$ cat src/rtl/mul4_fitness_scorer_if.sv
// Bus bundle for the fitness scorer: run control, vector handshake, candidate outputs and result.
interface mul4_fitness_scorer_if;
  logic        start;
  logic [7:0]  num_vec;
  logic        in_valid;
  logic        in_ready;
  logic [15:0] a1, a0, b1, b0;
  logic [15:0] y3, y2, y1, y0;
  logic        busy;
  logic        done;
  logic [15:0] score;
  logic        perfect;

  modport master (
    output start, num_vec, in_valid, a1, a0, b1, b0, y3, y2, y1, y0,
    input  in_ready, busy, done, score, perfect
  );

  modport slave (
    input  start, num_vec, in_valid, a1, a0, b1, b0, y3, y2, y1, y0,
    output in_ready, busy, done, score, perfect
  );
endinterface

$ cat src/rtl/mul4_fitness_scorer.sv
// Scores a candidate 2x2-bit multiplier over a run of bit-sliced vectors:
// counts output bits matching the golden product through a 2-stage pipeline.
module mul4_fitness_scorer (
  input logic                  clk,
  input logic                  rst_n,
  mul4_fitness_scorer_if.slave bus
);

  typedef enum logic [1:0] {IDLE, RUN, DRAIN, DONE} state_t;

  state_t      state;
  state_t      next_state;
  logic [7:0]  num_lat;
  logic [7:0]  count;
  logic        drain_cnt;
  logic [63:0] match_q;
  logic        match_valid;
  logic [15:0] score_q;
  logic        perfect_q;

  logic        start_accept;
  logic        ready;
  logic        accept;
  logic        last_accept;
  logic [15:0] p3, p2, p1, p0;
  logic [63:0] match;
  logic [6:0]  pop;

  assign p0 = bus.a0 & bus.b0;
  assign p1 = (bus.a1 & bus.b0) ^ (bus.a0 & bus.b1);
  assign p2 = bus.a1 & bus.b1 & ~(bus.a0 & bus.b0);
  assign p3 = bus.a1 & bus.a0 & bus.b1 & bus.b0;
  assign match = ~({bus.y3, bus.y2, bus.y1, bus.y0} ^ {p3, p2, p1, p0});

  // An empty run never raises in_ready, so no vector can slip in.
  assign start_accept = (state == IDLE) && bus.start;
  assign ready        = (state == RUN) && (num_lat != 8'd0);
  assign accept       = ready && bus.in_valid;
  assign last_accept  = accept && (({1'b0, count} + 9'd1) == {1'b0, num_lat});

  always_comb begin
    pop = '0;
    for (int i = 0; i < 64; i++) begin
      pop = pop + {6'd0, match_q[i]};
    end
  end

  always_ff @(posedge clk or negedge rst_n) begin
    if (!rst_n) begin
      state <= IDLE;
    end else begin
      state <= next_state;
    end
  end

  always_comb begin
    next_state = state;
    unique case (state)
      IDLE:    if (bus.start) next_state = RUN;
      RUN:     if ((num_lat == 8'd0) || last_accept) next_state = DRAIN;
      DRAIN:   if (drain_cnt) next_state = DONE;
      DONE:    next_state = IDLE;
      default: next_state = IDLE;
    endcase
  end

  always_ff @(posedge clk or negedge rst_n) begin
    if (!rst_n) begin
      num_lat   <= '0;
      count     <= '0;
      drain_cnt <= 1'b0;
    end else begin
      if (start_accept) begin
        num_lat <= bus.num_vec;
        count   <= '0;
      end else if (accept) begin
        count <= count + 8'd1;
      end
      drain_cnt <= (state == DRAIN) ? ~drain_cnt : 1'b0;
    end
  end

  // Stage 1 captures the match vector; stage 2 folds its popcount into score.
  // perfect is settled on the last DRAIN edge, when score is already final.
  always_ff @(posedge clk or negedge rst_n) begin
    if (!rst_n) begin
      match_q     <= '0;
      match_valid <= 1'b0;
      score_q     <= '0;
      perfect_q   <= 1'b0;
    end else begin
      match_valid <= accept;
      if (accept) begin
        match_q <= match;
      end
      if (start_accept) begin
        score_q   <= '0;
        perfect_q <= 1'b0;
      end else begin
        if (match_valid) begin
          score_q <= score_q + {9'd0, pop};
        end
        if ((state == DRAIN) && drain_cnt) begin
          perfect_q <= (num_lat != 8'd0) && (score_q == {2'b00, num_lat, 6'b000000});
        end
      end
    end
  end

  assign bus.in_ready = ready;
  assign bus.busy     = (state == RUN) || (state == DRAIN);
  assign bus.done     = (state == DONE);
  assign bus.score    = score_q;
  assign bus.perfect  = perfect_q;

endmodule

$ cat src/flat_wrapper.sv
// flat-port wrapper written by rule: the top's interface ports become plain ports
module mul4_fitness_scorer_flat 
  (clk, rst_n, bus_start, bus_num_vec, bus_in_valid, bus_a1, bus_a0, bus_b1, bus_b0, bus_y3, bus_y2, bus_y1, bus_y0, bus_in_ready, bus_busy, bus_done, bus_score, bus_perfect);
  mul4_fitness_scorer_if bus_i ();
  input logic clk;
  input logic rst_n;
  input wire logic [$bits(bus_i.start)-1:0] bus_start;
  input wire logic [$bits(bus_i.num_vec)-1:0] bus_num_vec;
  input wire logic [$bits(bus_i.in_valid)-1:0] bus_in_valid;
  input wire logic [$bits(bus_i.a1)-1:0] bus_a1;
  input wire logic [$bits(bus_i.a0)-1:0] bus_a0;
  input wire logic [$bits(bus_i.b1)-1:0] bus_b1;
  input wire logic [$bits(bus_i.b0)-1:0] bus_b0;
  input wire logic [$bits(bus_i.y3)-1:0] bus_y3;
  input wire logic [$bits(bus_i.y2)-1:0] bus_y2;
  input wire logic [$bits(bus_i.y1)-1:0] bus_y1;
  input wire logic [$bits(bus_i.y0)-1:0] bus_y0;
  output wire logic [$bits(bus_i.in_ready)-1:0] bus_in_ready;
  output wire logic [$bits(bus_i.busy)-1:0] bus_busy;
  output wire logic [$bits(bus_i.done)-1:0] bus_done;
  output wire logic [$bits(bus_i.score)-1:0] bus_score;
  output wire logic [$bits(bus_i.perfect)-1:0] bus_perfect;
  assign bus_i.start = bus_start;
  assign bus_i.num_vec = bus_num_vec;
  assign bus_i.in_valid = bus_in_valid;
  assign bus_i.a1 = bus_a1;
  assign bus_i.a0 = bus_a0;
  assign bus_i.b1 = bus_b1;
  assign bus_i.b0 = bus_b0;
  assign bus_i.y3 = bus_y3;
  assign bus_i.y2 = bus_y2;
  assign bus_i.y1 = bus_y1;
  assign bus_i.y0 = bus_y0;
  assign bus_in_ready = bus_i.in_ready;
  assign bus_busy = bus_i.busy;
  assign bus_done = bus_i.done;
  assign bus_score = bus_i.score;
  assign bus_perfect = bus_i.perfect;
  mul4_fitness_scorer u_core (.clk(clk), .rst_n(rst_n), .bus(bus_i));
endmodule
$ cat config.mk
export PLATFORM = ihp-sg13g2
export DESIGN_NAME = mul4_fitness_scorer_flat
export DESIGN_NICKNAME = d
export VERILOG_FILES = /design/src/rtl/mul4_fitness_scorer_if.sv /design/src/rtl/mul4_fitness_scorer.sv /design/src/flat_wrapper.sv
export SDC_FILE = /design/constraint.sdc
export NUM_CORES = 1
export LEC_CHECK = 0
export BUFFER_PORTS_ARGS = -buffer_cell sg13g2_buf_2
export CAP_MARGIN = 20
export CORE_ASPECT_RATIO = 1.1
export CORE_MARGIN = 20
export CORE_UTILIZATION = 59
export DETAILED_ROUTE_END_ITERATION = 6
export PLACE_DENSITY_LB_ADDON = 0.1
export SLEW_MARGIN = 20
export SYNTH_ARGS = -nofsm -noshare
export SYNTH_HDL_FRONTEND = slang
export SYNTH_SLANG_ARGS = --single-unit
$ cat constraint.sdc
create_clock -name clk -period 5.2 [get_ports clk]
set_input_delay 0.26 -clock clk [delete_from_list [all_inputs] [get_ports clk]]
set_output_delay 0.26 -clock clk [all_outputs]
set_load 0.03 [all_outputs]
# Word-level counts from Yosys, hierarchy flattened
# Cells that the tools add are included.
[totals] ram_bits=0 output_inout_bits=20 mem_bits_ro=0 elab_cells=121 latch_bits=0 in_bits=140 memories=0 reg_bits=101
[classes] add_sub_neg=66 n_mul=0 order_cmp=0 n_shift=0 n_reduce_logical=15 n_mux=11 n_bitwise=13 div_mod_pow=0 eq_ne=8
[ops] cell="$add 7x1->7" count=62
[ops] cell="$and 16x16->16" count=8
[ops] cell="$not 64->64" count=1
[ops] cell="$xor 64x64->64" count=1
[ops] cell="$mux 16" count=2
[ops] cell="$add 16x7->16" count=1
[ops] cell="$eq 16x14->1" count=1
[ops] cell="$mux 8" count=2
[ops] cell="$not 16->16" count=1
[ops] cell="$xor 16x16->16" count=1
[ops] cell="$add 8x1->9 const B" count=1
[ops] cell="$eq 9x8->1" count=1
[ops] cell="$add 8x1->8 const B" count=1
[ops] cell="$logic_not 8->1" count=1
[ops] cell="$pmux 2 s4" count=1
[ops] cell="$reduce_bool 8->1" count=1
[ops] cell="$logic_and 1x1->1" count=6
[ops] cell="$mux 2" count=3
[ops] cell="$reduce_bool 2->1" count=3
[ops] cell="$eq 2x2->1 const B" count=2
[ops] cell="$ne 2x1->1 const B" count=2
[ops] cell="$mux 1" count=3
[ops] cell="$reduce_and 3->1" count=1
[ops] cell="$add 1x1->2" count=1
[ops] cell="other kinds (5)" count=6

# Longest topological paths before layout
# Gate-level depths: netlist of run 1.
[depth] word_depth=66 ltp_mapped=28 mapped_depth_nobuf=21

# Least setup slack after synthesis of run 1
# Ideal clock, no wire load.
[synth_timing] kind="register to register" from="reg u_core.match_q[50]" to="reg u_core.score_q[15], in the netlist u_core.bus.score[15]" path_stages_with_launch=23 path_buffers=2 slack_ps=1441 period_less_slack_ps=3759 required_ps=5073 setup_time_ps=127 t_arrival_ps=3631 path_cell_list="dfrbpq_1 xnor2_1 xnor2_1 o21ai_1 xnor2_1 xnor2_1 xnor2_1 or3_1 nand2_1 xnor2_1 xor2_1 mux2_1 a221oi_1 xnor2_1 xor2_1 a221oi_1 a221oi_1 a221oi_1 buf_2 nand4_1 buf_4 or3_1 a21oi_2"
[synth_between] elab_chain_cells=17
[synth_lines] item="start: declaration" line_no="mul4_fitness_scorer.sv:16" rtl="logic [63:0] match_q;"
[synth_lines] item="start signal: assignment" line_no="mul4_fitness_scorer.sv:94" rtl="match_q <= match;"
[synth_lines] item="$add 7x1->7 (14 in a row)" line_no="mul4_fitness_scorer.sv:44" rtl="pop = pop + {6'd0, match_q[i]};"
[synth_lines] item="$add 16x7->16" line_no="mul4_fitness_scorer.sv:101" rtl="score_q <= score_q + {9'd0, pop};"
[synth_lines] item="$mux 16" line_no="mul4_fitness_scorer.sv:100" rtl="if (match_valid) begin"
[synth_lines] item="$mux 16" line_no="mul4_fitness_scorer.sv:96" rtl="if (start_accept) begin"
[synth_lines] item="end signal: assignment" line_no="mul4_fitness_scorer.sv:101"
[synth_lines] item="end: declaration" line_no="mul4_fitness_scorer.sv:18" rtl="logic [15:0] score_q;"
# No other way between the ends. The select of a mux whose other input is x is not followed.
# A chain may end at the register's enable or synchronous reset.

# Final worst setup path of run 1
[layout_timing] from="reg u_core.match_q[34]" to="reg u_core.score_q[11], in the netlist u_core.bus.score[11]"
[layout_between] elab_chain_cells=33
[layout_lines] item="$add 7x1->7 (30 in a row)" line_no="mul4_fitness_scorer.sv:44"
[layout_lines] item="$add 16x7->16" line_no="mul4_fitness_scorer.sv:101"
[layout_lines] item="$mux 16" line_no="mul4_fitness_scorer.sv:100"
[layout_lines] item="$mux 16" line_no="mul4_fitness_scorer.sv:96"
# No other way between the ends. The select of a mux whose other input is x is not followed.

==> results of run 1 <==
## registers in the layout (all words and copies together) (netlist names)
name,count
u_core.match_q,64
u_core.bus.score,16
u_core.count,8
u_core.num_lat,8
u_core.state,2
u_core.bus.perfect,1
u_core.drain_cnt,1
u_core.match_valid,1
## final timing paths
check                                    from                   end  slack [ps]
max                        u_core.match_q[34]  u_core.bus.score[11]         600
min                            bus_num_vec[7]     u_core.num_lat[7]         150
max reg2reg                u_core.match_q[34]  u_core.bus.score[11]         600
min reg2reg                  u_core.drain_cnt      u_core.drain_cnt         270
max in group asynchronous               rst_n    u_core.match_q[33]        4170
min in group asynchronous               rst_n       u_core.count[7]         160
## layout by cell type (no fill, tap or decap), drive strengths merged
cell	n
a21o	14
a21oi	49
a221oi	12
a22oi	15
and2	21
and3	8
and4	14
buf	230
dfrbpq	101
inv	39
mux2	18
nand2	179
nand2b	18
nand3	55
nand3b	4
nand4	35
nor2	65
nor2b	12
nor3	31
nor4	11
o21ai	134
or2	17
or3	12
or4	5
xnor2	179
xor2	46
## per-layer routing
layer	wire [um]	part of all wire (%)	GRT usage, %	up-vias
Metal2	17500	55	26.9	3624
Metal3	13700	43	15.9	170
Metal5	0	0	0	-
Metal1	-	-	-	4347
Metal4	899	2.8	0	0
## area by class of cell
class	instances	area, um^2
clock buffer	17	749
clock inverter	11	59.9
fill	1361	8050
inverter	28	154
multi-input combinational	954	10100
sequential	101	4950
timing repair buffer	213	1830
## synthesized netlist by cell type
| library cell | number |
|---|---|
| or4_1 | 5 |
| a21oi_2 | 4 |
| nand4_1 | 35 |
| nand2_1 | 178 |
| dfrbpq_1 | 101 |
| nor2_1 | 65 |
| and3_1 | 8 |
| a22oi_1 | 15 |
| nor4_2 | 3 |
| a21oi_1 | 45 |
| nand3_1 | 55 |
| inv_1 | 27 |
| nand3b_1 | 4 |
| and4_1 | 14 |
| nor3_1 | 31 |
| o21ai_1 | 134 |
| and2_1 | 21 |
| nand2b_1 | 18 |
| inv_2 | 1 |
| buf_4 | 6 |
| or3_1 | 12 |
| nand2_2 | 1 |
| or2_1 | 17 |
| a221oi_1 | 12 |
| mux2_1 | 18 |
| nor2b_1 | 12 |
| xnor2_1 | 179 |
| xor2_1 | 46 |
| buf_2 | 8 |
| a21o_1 | 14 |
| buf_1 | 58 |
| nor4_1 | 8 |
## per-stage QoR
step           worst slack (ps)  instance area (um^2)  instances
6_report                    605                 17800       1324
5_1_grt                     141                 17800       1324
4_1_cts                     670                 17800       1324
3_5_place_dp                706                 17000       1296
3_3_place_gp                890                 17000       1296
2_1_floorplan              1440                 15800       1155
## cell families (layout without fill, tap and decap cells)
logic type	Yosys count	in the layout	share of synthesized area [%]
mux	18	18	2.07
flops	101	101	31.4
buf+inv	100	269	4.66
simple gates	487	487	27.2
xor+xnor	225	225	20.7
compound gates	224	224	13.9
==> run metrics, run 1 <==
CTS Buf Count 17; violated checks max-fanout violations; share of layout cells above drive strength 1 14.0%; DRT antenna net count 0; gpl congestion 0.595; Area contributors post-synth dfrbpq_1 (31%), xnor2_1 (16%), nand2_1 (8.2%); Starting Density 60.9%; Die H 211 um; Slowest-stage cell, CP a221oi_1; Iter 0 DRT Violations 421; global route total overflow 0; Area Overhead vs Synth 13.1%; Worst slew margin 86.0%; fin crit period 4600 ps; Rows 44; CP most frequent cell a221oi_1; CTS Buffer Depth 2; Post-Route WL 32,100 um; largest net degree at the start of global routing 17; crit-path leading delay family compound AO/OA/AOI/OAI gates; Crit Path Category flop to flop; Worst EP required 5370 ps; synthesized area 15,800 um^2; detailed-route DRC error count 0; vias per cell 6.15; Post-Synthesis Cells 1,155; register bit total from synthesis 101; synth warn 1; Fin Setup TNS 0 ps; Tot GR Track Use 10.4%; worst hold path class primary input to flop; Worst path depth 21; area leader, netlist dfrbpq_1; Hold-fix buffers, CTS 0; DIE AREA 41,400 um^2; Max Transition Viols Final 0; pins over their fanout limit 1; max incr delay on CP 330 ps; worst path buffer plus inverter count 1; CP endpoint kind flop; First-pass DRT Iterations 4; antenna violations before repair 0; RSZ-0062 raised after global routing false; Max Cap Viol 0; Reg2Reg Depth 21; Mapped Avg Cell Area 13.6 um^2; status complete, but fails checks; ANT cells 0; Synth top area share 31.4%; DP HPWL 26,700 um; post-layout util 68.9%; TritonCTS clock tree built; vias in the first global route 7,949; final setup fails 0; die width 196 um; critical path fanouts, max 8; port buffer count 159; first-pass GRT wire length 50,900 um; root buffer cell buf_8; Hold Fails Final Rpt 0; DR vias 8,141; CP startpoint kind flop; WL per Instance 24.2 um; sequential area share after synthesis 31.4%; IO Pins 160; measured slew at the worst slew-check pin 351 ps; CTS Sinks 101; post-cts sizing count 0; core outline area 25,900 um^2; Post-Route Skew 19.0 ps; Layout Nets 1,455; Critical Path, Cell by Cell o21ai_1 > a22oi_1 > o21ai_1 > a21o_1 > nand4_1 > and4_1 > o21ai_1 > a221oi_1 > nor4_2 > nand2_1 > mux2_1 > a221oi_1 > xnor2_1 > xor2_1 > a221oi_1 > a221oi_1 > a221oi_1 > nand4_1 > buf_1 > or3_1 > a21oi_2; worst-skew pair later-pin latency 310 ps; Hold Slack 153 ps; Crit path arrival time 4770 ps; Tapcells 0; hold depth 2; Mapped Nets 1,295; Tcrit/Tclk final 88.4%; f_max 0.218 GHz; H-tree depth 4; Clk pin slew, worst setup/hold paths 30 ps; buffer count from post-CTS setup fixing 0; Distinct cells, synth 32
Power of run 1 is not shown: default switching activity piles up to over one toggle a cycle in this logic, so the estimate is an artifact.
==> run 2: changes to the inputs <==
- CORE_UTILIZATION: 59 -> 60
- clock period: 5.2 -> 5.45 ns (I/O delays scaled with it)
==> run 2 against run 1 <==
The flow still finishes with violations (max-fanout violations). Die area fell by 1.3%. Final area barely moved. Count of clock-buffer cells in the layout did not move. Critical path depth did not move. Routed wire length fell by 0.70%. Final cell count fell by 0.15%. Critical path type unchanged.
==> run metrics, run 2 (synthesis gave the netlist of run 1 again) <==
status complete, but fails checks; violated checks max-fanout violations; Iter 0 DRT Violations 362; Hold Slack 159 ps; max incr delay on CP 320 ps; most common cell after layout, fill and taps aside xnor2_1; Metal2 wire length 17,100 um; max reg flops 64; Tcrit/Tclk final 85.0%; Crit path arrival time 4800 ps; DRT antenna net count 0; Post-Route Skew 17.8 ps; pins over their fanout limit 1; WL per Instance 24.1 um; Max Cap Viol 0; Critical Path, Cell by Cell o21ai_1 > a22oi_1 > o21ai_1 > a21o_1 > nand4_1 > and4_1 > o21ai_1 > a221oi_1 > nor4_2 > nand2_1 > mux2_1 > a221oi_1 > xnor2_1 > xor2_1 > a221oi_1 > a221oi_1 > a221oi_1 > nand4_1 > buf_1 > or3_1 > a21oi_2; Starting Density 61.5%; hold depth 2; ANT cells 0; setup ws final 818 ps; Metal3 WL 13,700 um; worst path buffer plus inverter count 1; CTS Buffer Depth 2; CP startpoint kind flop; antenna violations before repair 0; Top reg by flops u_core.match_q; share of layout cells above drive strength 1 14.0%; worst-skew pair later-pin latency 300 ps; Post-Route WL 31,900 um; core outline area 25,600 um^2; DIE AREA 40,800 um^2; first-pass GRT wire length 50,800 um; post-cts sizing count 0; vias in the first global route 8,077; post-layout util 69.5%; Worst path depth 21; routed length on Metal4 1030 um; CP endpoint kind flop; RSZ-0062 raised after global routing false; DP HPWL 26,400 um; port buffer count 159; Max Transition Viols Final 0; DR vias 8,142; Tot GR Track Use 10.4%; TritonCTS clock tree built; die width 195 um; Crit Path Category flop to flop; Worst slew margin 86.6%; measured slew at the worst slew-check pin 336 ps; Die H 210 um; Layout Nets 1,453; global route total overflow 0; buffer count from post-CTS setup fixing 0; Hold Fails Final Rpt 0; detailed-route DRC error count 0; Fin Setup TNS 0 ps; Hold-fix buffers, CTS 0; Worst EP required 5620 ps; DP Worst Slack 937 ps; leading cell types in the layout, fill and taps excluded xnor2_1 (179), nand2_1 (178), buf_2 (159); critical path fanouts, max 8; Area Overhead vs Synth 13.0%; f_max 0.216 GHz; Tapcells 0; gpl congestion 0.611; CTS Buf Count 17; Clk pin slew, worst setup/hold paths 30 ps; largest net degree at the start of global routing 17; Slowest-stage cell, CP a221oi_1; First-pass DRT Iterations 5; CTS Sinks 101; worst hold path class primary input to flop; vias per cell 6.16; CP most frequent cell a221oi_1; fin crit period 4630 ps; final setup fails 0; Rows 44; IO Pins 160; crit-path leading delay family compound AO/OA/AOI/OAI gates; Reg2Reg Depth 21; root buffer cell buf_8; H-tree depth 4
run 2: cell count changes in the layout (fill, tap and decap cells not counted):
cell	change
buf_1	-2
run 2: per-layer routing:
layer	GRT usage, %	vias up	part of all wire (%)
Metal5	0	-	0.041
Metal1	-	4335	-
Metal2	27.0	3628	54
Metal4	0.0541	2	3.2
Metal3	15.8	177	43
run 2: through the flow:
step                      instances  area (um^2)
after floorplan                1155        15800
after global placement         1294        17000
after detailed placement       1294        17000
after CTS                      1322        17800
after global routing           1322        17800
final                          1322        17800
run 2: area by class of cell:
class	instances	area, um^2
inverters	28	154
clock inverters	11	59.9
repair buffers	211	1820
multi-input cells	954	10100
clock buffers	17	749
flip-flops and latches	101	4950
fillers	1292	7820
run 2: worst register-to-register path: cells and delay by family, from the launching register on:
kind | cells | stage delay [ps]
AO/OA/AOI/OAI | 11 | 2350
AND/OR/NAND/NOR | 6 | 1090
XOR/XNOR | 2 | 450
flip-flops | 1 | 240
buffers and inverters | 1 | 200
multiplexers | 1 | 130
run 2: worst paths after layout:
| kind | start | endpoint | slack (ps) |
|---|---|---|---|
| max | u_core.match_q[34] | u_core.bus.score[12] | 820 |
| min | bus_num_vec[1] | u_core.num_lat[1] | 160 |
| max reg2reg | u_core.match_q[34] | u_core.bus.score[12] | 820 |
| min reg2reg | u_core.drain_cnt | u_core.drain_cnt | 270 |
| max in group asynchronous | rst_n | u_core.match_q[11] | 4260 |
| min in group asynchronous | rst_n | u_core.match_q[0] | 190 |
Power of run 2 is left out for the same reason.
